<file path="config.mk">
export PLATFORM = asap7
export DESIGN_NAME = shift_normalizer
export DESIGN_NICKNAME = d
export VERILOG_FILES = /design/src/rtl/shift_normalizer.sv
export SDC_FILE = /design/constraint.sdc
export NUM_CORES = 1
export LEC_CHECK = 0
export BUFFER_PORTS_ARGS = -buffer_cell BUFx2_ASAP7_75t_R
export CAP_MARGIN = 30
export CORE_MARGIN = 1.2
export CORE_UTILIZATION = 59
export CORNER = BC
export DETAILED_ROUTE_END_ITERATION = 12
export HOLD_SLACK_MARGIN = 3.0
export PLACE_DENSITY = 0.92
export SYNTH_ARGS = -nofsm -noshare
export SYNTH_HDL_FRONTEND = slang
export SYNTH_SLANG_ARGS = --single-unit
</file>
<file path="constraint.sdc">
# times in ps, capacitances in fF
create_clock -name clk -period 350 [get_ports clk]
set_input_delay 70 -clock clk [delete_from_list [all_inputs] [get_ports clk]]
set_output_delay 70 -clock clk [all_outputs]
set_load 5 [all_outputs]
</file>
<file path="src/rtl/shift_normalizer.sv">
// Iterative one-bit-per-cycle normalizer: left (CLZ) or right (CTZ) with shift count.
// Latency 1 cycle for a zero operand, else 2+count; result is held in DONE until out_ready.
module shift_normalizer (
  input  logic        clk,
  input  logic        reset,
  input  logic        in_valid,
  output logic        in_ready,
  input  logic [31:0] in,
  input  logic        mode,
  input  logic        cancel,
  output logic        out_valid,
  input  logic        out_ready,
  output logic [31:0] out,
  output logic [5:0]  count,
  output logic        zero
);

  typedef enum logic [1:0] {IDLE, SHIFT, DONE} state_t;

  state_t state;
  logic   dir;
  logic   test_bit;

  assign in_ready  = (state == IDLE);
  assign out_valid = (state == DONE);

  // The working register doubles as the registered out port.
  assign test_bit = dir ? out[0] : out[31];

  always_ff @(posedge clk or posedge reset) begin
    if (reset) begin
      state <= IDLE;
      out   <= 32'd0;
      count <= 6'd0;
      zero  <= 1'b0;
      dir   <= 1'b0;
    end else if (cancel) begin
      state <= IDLE;
      out   <= 32'd0;
      count <= 6'd0;
      zero  <= 1'b0;
    end else begin
      case (state)
        IDLE: begin
          if (in_valid) begin
            dir <= mode;
            if (in == 32'd0) begin
              out   <= 32'd0;
              count <= 6'd32;
              zero  <= 1'b1;
              state <= DONE;
            end else begin
              out   <= in;
              count <= 6'd0;
              zero  <= 1'b0;
              state <= SHIFT;
            end
          end
        end
        SHIFT: begin
          // A nonzero operand reaches its test bit after at most 31 shifts.
          if (test_bit) begin
            state <= DONE;
          end else begin
            out   <= dir ? (out >> 1) : (out << 1);
            count <= count + 6'd1;
          end
        end
        DONE: begin
          if (out_ready) state <= IDLE;
        end
        default: state <= IDLE;
      endcase
    end
  end

endmodule
</file>
==> impl_metrics.ini, run 1 <==
[synth]
synthCells = 300
yosys_most_used_dff = DFFASRHQNx1
yosysMostFrequentCell = INVx1
synth_common_cells = 43 x INVx1, 42 x DFFASRHQNx1, 39 x AO21x1
synth.largest_area_cell = DFFASRHQNx1
ys_top_cells_by_area = DFFASRHQNx1 40%, OA211x2 9.4%, AO32x1 9.2%, AO21x1 8.6%, NAND2x1 7.3%
synth.top_cell.area_share_pct = 40.3
synth_warnings = 1
yosysUniqueCellTypes = 30
synth_seq_area_share_pct = 40.3
synth.cell_area_um2 = 39.5
postSynth.asyncResetShare_pct = 100
yosys_register_bits = 42
synth_area_per_cell_um2 = 0.132

[finish]
final_core_util_pct = 75.4
layout-drive-gt1-share_pct = 34.8
nets = 445
fillers = 329
antenna_cells = 0
area_growth_pct = 21.1

[placement]
place_worst_setup_slack_ps = 96.2
place_congestion = 0.567
portBuffers = 78
hpwl_um = 692

[route]
via_count = 3545
drc = 0
first_pass_iters = 5
drt_wl_total_um = 942
vias_per_cell = 7.61
wl_m2_um = 261
drtIter0Drc = 130
wl_m4_um = 170
wl_per_cell_um = 2.02
ant_nets = 0
m3_length_um = 461

[setup_path]
path_class = flop to flop
crit_required_ps = 386
path_delay_family = compound AO/OA/AOI/OAI gates
cpMaxStageDelayCell = DFFASRHQNx1
critPathArrivalTime_ps = 295
critical_path_peak_fanout = 34
cp_cell_sequence = AO211x2 -> AOI21x1 -> BUFx6f -> AO32x1
crit_buf_inv = 1
cp_slowest_stage_delay_ps = 74
end_kind = flop
cp-start-kind = flop

[sta]
setup_ws_ps = 91.4
worst_slew_pin_slew_ps = 131
relSlewSlack_pct = 59.0
setup_viol = 0
hold_violations = 0
setup_tns_ps = 0
clock_skew_ps = 3.87
max_freq_mhz = 3870
min_period_over_period_pct = 73.9
period_minus_slack_ps = 259
slew_viol_final = 0
holdWs_ps = 37.5
rsz0062_at_grt = false

[clock_network]
root_buffer = BUFx2
h-tree-depth = 2
cts_resized = 0
clockBufferDepth = 2
clock_sinks = 42
cts_setup_buffers = 0
hold_buffers = 0
cts_tree = built
numCtsBuffers = 5
path_clk_slew_ps = 28
insertion_delay_ps = 40

[power]
power_leakage_nw = 23.1
power.density_nw_per_um2 = 19000
max-vdd-ir-drop_mv = 5.16

[floorplanning]
core_area_um2 = 63.4
start_util_pct = 62.3
fp.dieH_um = 10.6
fp.dieW_um = 10.6
rows = 29
die-area_um2 = 112
ioPinCount = 79

[global_routing]
grt_overflow = 0
grt_pass1_vias = 3184
grt_pass1_wl_um = 1510
grt_max_degree = 43
grtUsageTotal_pct = 10.3

[hold_path]
hold_class = input port to flop

[outcome]
status = completed

[run]
drv_cap = 0
==> flip-flops by register name, summed over array words and instances, names as in the netlist <==
register  cells
count         6
dir           1
out          32
state         2
zero          1
==> layout make-up <==
type	count	area [um2]	share of cell area [%]
Multi-Input combinational cell	187	19.2	40.2
Sequential cell	42	15.9	33.3
Timing Repair Buffer	83	6.18	12.9
Inverter	46	2.13	4.45
Tie cell	42	1.84	3.84
Tap cell	58	1.69	3.53
Clock buffer	8	0.846	1.77
==> cell usage in the layout, fill, tap and decap left out, types with 5 or more instances in the layout <==
cell and count:
AND2x2 7, AO21x1 39, AO32x1 31, BUFx2 84, DFFASRHQNx1 42, INVx1 43, NAND2x1 33, OA211x2 32
OA21x2 6, OR3x1 6, OR4x1 5, OR5x1 5, TIEHIx1 42
==> through the flow <==
stage | std cells | total power, W | instance area (um2)
6_report | 466 | 0.000908 | 47.9
5_1_grt | 466 | 0.000936 | 47.9
4_1_cts | 466 | 0.000902 | 47.9
3_5_place_dp | 458 | 0.000792 | 47.0
3_3_place_gp | 457 | 0.000783 | 46.9
2_1_floorplan | 341 | 0.000718 | 41.3
==> path summary, 6_finish.rpt <==
| kind | end | cells after the start | from | slack, ps |
|---|---|---|---|---|
| max in group asynchronous | count[5] | 3 | reset | 268 |
| hold reg to reg | out[30] | 2 | out[30] | 52 |
| setup reg to reg | out[15] | 4 | state[0] | 91 |
| min in group asynchronous | out[26] | 3 | reset | 55 |
| hold / removal | count[3] | 2 | cancel | 38 |
| setup / recovery | out[15] | 4 | state[0] | 91 |
==> routing by layer <==
metal / GRT usage [%] / share of wire (%) / up-vias
M1: - / - / 1261
M2: 22.8 / 28 / 1812
M3: 20.7 / 49 / 417
M4: 2.87 / 18 / 55
M5: 3.65 / 5.2 / 0
M6: 0 / 0 / 0
M7: 0 / 0 / -
==> cells by family after synthesis <==
family	Yosys count	share of synthesized area [%]
other	1	0.111
DFF	42	40.3
AOI/OAI and AO/OA	117	32.2
buffers and inverters	70	10.9
and+or+nand+nor	70	16.5
==> worst register-to-register path, stage delays in order, from the launching register on <==
cell	delay [ps]
DFFASRHQNx1	74
AO211x2	59
AOI21x1	63
BUFx6f	32
AO32x1	28
==> report_power, final <==
| group | internal, W | leakage, nW | switching, W |
|---|---|---|---|
| Clock | 0.0000552 | 0.641 | 0.0000588 |
| Combinational | 0.000222 | 18.1 | 0.000323 |
| Sequential | 0.000203 | 4.42 | 0.0000460 |
| Total | 0.000480 | 23.1 | 0.000428 |
No activity file was read; power rests on OpenSTA's default activity.
==> run 2: changes to the inputs <==
--- a/config.mk
+++ b/config.mk
@@ -5,14 +5,15 @@
 export SDC_FILE = /design/constraint.sdc
 export NUM_CORES = 1
 export LEC_CHECK = 0
+export ABC_AREA = 1
 export BUFFER_PORTS_ARGS = -buffer_cell BUFx2_ASAP7_75t_R
 export CAP_MARGIN = 30
 export CORE_MARGIN = 1.2
-export CORE_UTILIZATION = 59
+export CORE_UTILIZATION = 56
 export CORNER = BC
 export DETAILED_ROUTE_END_ITERATION = 12
 export HOLD_SLACK_MARGIN = 3.0
-export PLACE_DENSITY = 0.92
+export PLACE_DENSITY = 0.87
 export SYNTH_ARGS = -nofsm -noshare
 export SYNTH_HDL_FRONTEND = slang
 export SYNTH_SLANG_ARGS = --single-unit
==> constraint.sdc (replaced) <==
# times in ps, capacitances in fF
create_clock -name clk -period 240 [get_ports clk]
set_input_delay 48 -clock clk [delete_from_list [all_inputs] [get_ports clk]]
set_output_delay 48 -clock clk [all_outputs]
set_load 5 [all_outputs]
==> run 2 against run 1 <==
  * Critical path depth increased by 2
  * Sequential power increased by 120%
  * Largest cell class unchanged
  * Area after synthesis is 13% higher
  * Critical endpoint is now out[27]
  * Combinational power up 130%
  * Fmax is 19% higher
  * Worst setup slack worse by 69 ps
  * Design area increased by 13%
  * Clock-buffer cell count did not move
  * Sequential share of layout area shrank 3.9 points
==> impl_metrics.ini, run 2 <==
[sta]
clock_skew_ps = 4.23
slew_viol_final = 0
setup_viol = 0
worst_slew_pin_slew_ps = 106
hold_violations = 0
max_freq_mhz = 4610
relSlewSlack_pct = 66.9
rsz0062_at_grt = false
period_minus_slack_ps = 217
min_period_over_period_pct = 90.5
setup_tns_ps = 0

[clock_network]
cts_setup_buffers = 0
hold_buffers = 0
cts_resized = 0
cts_tree = built
clockBufferDepth = 2
h-tree-depth = 2
numCtsBuffers = 5
path_clk_slew_ps = 28
root_buffer = BUFx2
clock_sinks = 42
insertion_delay_ps = 40

[global_routing]
grt_pass1_vias = 3391
grtUsageTotal_pct = 9.09
grt_overflow = 0
grt_pass1_wl_um = 1520
grt_max_degree = 63

[placement]
portBuffers = 78
place_congestion = 0.558
hpwl_um = 705

[synth]
synth_warnings = 1
synth.cell_area_um2 = 44.6
synthCells = 357
synth.top_cell.area_share_pct = 35.7
synth_seq_area_share_pct = 35.7
yosys_most_used_dff = DFFASRHQNx1
yosysUniqueCellTypes = 21
synth.largest_area_cell = DFFASRHQNx1
postSynth.asyncResetShare_pct = 100
synth_area_per_cell_um2 = 0.125
yosysMostFrequentCell = NOR2x1
synth_common_cells = 59 x NOR2x1, 49 x INVx1, 42 x DFFASRHQNx1
ys_top_cells_by_area = DFFASRHQNx1 36%, NOR2x1 12%, OAI21x1 10%, OA22x2 9.8%, AND2x2 7.3%
yosys_register_bits = 42

[setup_path]
critical_path_peak_fanout = 62
path_class = flop to flop
critPathArrivalTime_ps = 245
end_kind = flop
crit_required_ps = 268
cp-start-kind = flop
r2r_setup_slack_ps = 23

[finish]
multi_input_area_um2 = 24.6
fillers = 412
final_core_util_pct = 70.8
area_growth_pct = 21.5
layout_commonest_cell = BUFx2
layout_common_cells = 84 x BUFx2, 59 x NOR2x1, 49 x INVx1, 42 x DFFASRHQNx1, 42 x TIEHIx1
reg_top3 = out (32), count (6), state (2)
largest_reg_flops = 32
nets = 507
layout-drive-gt1-share_pct = 36.0
antenna_cells = 0
largest-register = out
regArea_um2 = 15.9

[route]
top_layer_used = M5
wl_m2_um = 324
wl_m4_um = 120
drc = 0
wl_per_cell_um = 1.78
m3_length_um = 455
via_count = 3520
drt_wl_total_um = 950
vias_per_cell = 6.59
ant_nets = 0
drtIter0Drc = 81
first_pass_iters = 3

[floorplanning]
ioPinCount = 79
rows = 32
die-area_um2 = 128
core_area_um2 = 76.5
fp.dieH_um = 11.3
fp.dieW_um = 11.3
start_util_pct = 58.3

[run]
drv_cap = 0

[power]
power_w = 0.00199
max-vdd-ir-drop_mv = 15.7
power.density_nw_per_um2 = 36800
power_leakage_nw = 25.6

[outcome]
status = completed

[hold_path]
hold_class = input port to flop
==> run 2: critical path, stage by stage, from the launching register on <==
cell	delay, ps
DFFASRHQNx1	61
INVx2	19
NOR2x2	16
BUFx24	27
OAI21x1	15
OA22x2	20
AO21x1	14
==> run 2: metal layers <==
metal,vias to the layer above,global-route usage (%)
M1,1332,-
M2,1878,19.7
M3,258,18.3
M4,52,3.42
M5,0,2.98
M6,0,0
M7,-,0
==> run 2: final cells by class <==
type,instances,share of cell area [%]
multi-input cells,240,45.4
flip-flops and latches,42,29.4
repair buffers,86,12.5
inverters,52,4.31
well taps,64,3.45
tie cells,42,3.39
clock buffers,8,1.56
==> run 2: cells by family after synthesis <==
| kind of cell | count (synthesis) | share of synthesized area (%) |
|---|---|---|
| buf+inv | 74 | 9.09 |
| simple gates | 124 | 25.2 |
| flops | 42 | 35.7 |
| other cells | 1 | 0.0981 |
| compound gates | 116 | 29.9 |
==> run 2: worst paths after layout <==
kind,startpoint,to,depth (start not counted)
setup / recovery,state[1],out[27],6
hold / removal,mode,dir,3
setup reg to reg,state[1],out[27],6
hold reg to reg,zero,zero,3
max in group asynchronous,reset,out[7],3
min in group asynchronous,reset,out[26],3
==> run 2: metrics by stage <==
step	hold WS, ps	worst slack, ps	instances	instance area [um2]
6_report	28.9	22.9	534	54.2
5_1_grt	27.2	27.1	534	54.2
4_1_cts	28.2	33.8	534	54.2
3_5_place_dp	49.8	44.2	526	53.3
3_3_place_gp	50.0	47.5	526	53.3
2_1_floorplan	55.0	48.5	398	46.4
==> run 2: power breakdown <==
group          leakage, nW  total [W]  internal, W  switching [W]
clock network        0.641   0.000168    0.0000806      0.0000874
logic                 20.4    0.00126     0.000527       0.000736
registers             4.56   0.000559     0.000403       0.000156
==> run 3: changes to the inputs <==
--- a/config.mk
+++ b/config.mk
@@ -5,15 +5,14 @@
 export SDC_FILE = /design/constraint.sdc
 export NUM_CORES = 1
 export LEC_CHECK = 0
-export ABC_AREA = 1
 export BUFFER_PORTS_ARGS = -buffer_cell BUFx2_ASAP7_75t_R
 export CAP_MARGIN = 30
 export CORE_MARGIN = 1.2
-export CORE_UTILIZATION = 56
+export CORE_UTILIZATION = 54
 export CORNER = BC
 export DETAILED_ROUTE_END_ITERATION = 12
 export HOLD_SLACK_MARGIN = 3.0
-export PLACE_DENSITY = 0.87
+export PLACE_DENSITY = 0.86
 export SYNTH_ARGS = -nofsm -noshare
 export SYNTH_HDL_FRONTEND = slang
 export SYNTH_SLANG_ARGS = --single-unit
==> constraint.sdc (replaced) <==
# times in ps, capacitances in fF
create_clock -name clk -period 240 [get_ports clk]
set_input_delay 48 -clock clk [delete_from_list [all_inputs] [get_ports clk]]
set_output_delay 48 -clock clk [all_outputs]
set_load 2 [all_outputs]
==> run 3 against run 2 <==
  * Via count down 1.5%
  * Final cell count down 11%
  * Critical path depth down 1
  * Register-to-register slack better by 3 ps
  * Clock skew up 0.82 ps
  * Non-clock buffer count up 1
  * Power down 38%
  * Clock-buffer cell count down 2
  * First-iteration DRC count up 1.2%
  * Utilization down 2.8 points
  * Routed wire length down 0.42%
  * Critical path type unchanged
==> impl_metrics.ini, run 3 (same netlist as run 1, synthesis figures left out) <==
[global_routing]
grt_max_degree = 43
grtUsageTotal_pct = 9.48
grt_pass1_wl_um = 1500
grt_overflow = 0
grt_pass1_vias = 3157

[run]
drv_cap = 0

[hold_path]
hold_class = input port to flop

[power]
p_int_w = 0.000676
power.density_nw_per_um2 = 25600
power.clock.fraction_pct = 11.4
p_seq_share_pct = 29.4
power_w = 0.00123
switching_share_pct = 45.1
power_leakage_nw = 23.4
max-vdd-ir-drop_mv = 7.53
switching_power_w = 0.000556
combinationalPowerShare_pct = 59.2

[clock_network]
h-tree-depth = 2
root_buffer = BUFx2
hold_buffers = 0
numCtsBuffers = 5
path_clk_slew_ps = 28
cts_setup_buffers = 0
insertion_delay_ps = 41
cts_resized = 0
cts_tree = built
clockBufferDepth = 2
clock_sinks = 42

[route]
drt_wl_total_um = 946
wl_m4_um = 137
drc = 0
m3_length_um = 464
vias_per_cell = 7.31
drtIter0Drc = 82
via_count = 3466
first_pass_iters = 4
wl_per_cell_um = 2.00
ant_nets = 0
wl_m2_um = 310

[finish]
layout_commonest_cell = BUFx2
reg_top3 = out (32), count (6), state (2)
layout.cells.non_filler = 474
antenna_cells = 0
final_core_util_pct = 67.9
layout-drive-gt1-share_pct = 35.4
area_growth_pct = 22.0
layout_common_cells = 83 x BUFx2, 43 x INVx1, 42 x DFFASRHQNx1, 42 x TIEHIx1, 39 x AO21x1
largest-register = out
nets = 449
largest_reg_flops = 32

[sta]
max_freq_mhz = 4670
relSlewSlack_pct = 69.0
rsz0062_at_grt = false
setup_viol = 0
period_minus_slack_ps = 214
worst_slew_pin_slew_ps = 99.2
setup_tns_ps = 0
hold_violations = 0
clock_skew_ps = 5.04
setup_ws_ps = 26.1
min_period_over_period_pct = 89.1
slew_viol_final = 0

[setup_path]
cpMaxStageDelayCell = DFFASRHQNx1
cp_cell_sequence = INVx6 -> OA211x2 -> BUFx3 -> OA21x2 -> AO32x1
end_kind = flop
crit_buf_inv = 2
path_delay_family = flip-flops
crit_required_ps = 267
path_class = flop to flop
cp-start-kind = flop
critical_path_peak_fanout = 22
cp_slowest_stage_delay_ps = 74
critPathArrivalTime_ps = 240

[placement]
placed_cells = 466
portBuffers = 78
place_congestion = 0.558
hpwl_um = 715
place_worst_setup_slack_ps = 38.1

[floorplanning]
die-area_um2 = 120
fp.dieH_um = 11.0
start_util_pct = 55.7
rows = 31
ioPinCount = 79
fp.dieW_um = 11.0
core_area_um2 = 71.0

[outcome]
status = completed
## run 3: cell types whose count changed in the layout (fill, tap and decap cells not counted), moves of 6 or more
| cell | previous run | this run |
|---|---|---|
| NOR2x1 | 59 | 3 |
| OAI21x1 | 39 | 1 |
| OA211x2 | 0 | 32 |
| AO32x1 | 0 | 31 |
| AND2x2 | 37 | 7 |
| OA22x2 | 30 | 0 |
| NAND2x1 | 18 | 33 |
| INVx1 | 49 | 43 |
| OR3x1 | 0 | 6 |
## run 3: power groups by stage
stage	clock [W]	combinational, W	sequential (W)
after floorplan	0	0.000620	0.000353
after global placement	0	0.000715	0.000368
after detailed placement	0	0.000723	0.000369
after CTS	0.000141	0.000726	0.000362
after global routing	0.000150	0.000761	0.000367
final	0.000140	0.000729	0.000363
## run 3: layout make-up
type	instances	area, um2
Clock inverter	2	0.146
Sequential cell	42	15.9
Tap cell	62	1.81
Fill cell	400	22.7
Tie cell	42	1.84
Multi-Input combinational cell	187	19.2
Inverter	46	2.13
Timing Repair Buffer	87	6.59
Clock buffer	6	0.539
## run 3: final timing paths
kind / cells after the start / slack [ps] / from / endpoint
min in group asynchronous: 3 / 31 / reset / out[24]
worst max-delay path: 5 / 26 / state[0] / state[1]
worst max register to register: 5 / 26 / state[0] / state[1]
worst min register to register: 1 / 52 / count[4] / count[4]
worst min-delay path: 2 / 15 / cancel / count[3]
max in group asynchronous: 3 / 181 / reset / out[0]
## run 3: per-stage QoR
stage	hold WS, ps	instance area, um2
detailed placement	51.5	47.5
floorplan	42.0	41.3
CTS	14.8	48.2
global route	12.7	48.2
global placement	50.8	47.5
finish	15.1	48.2
## run 3: metal layers
metal	share of wire [%]	GRT usage [%]	up-vias
M7	0	0	-
M5	3.5	2.47	0
M4	14	2.88	45
M1	-	-	1269
M2	33	21.9	1820
M3	49	19.0	332
M6	0	0	0
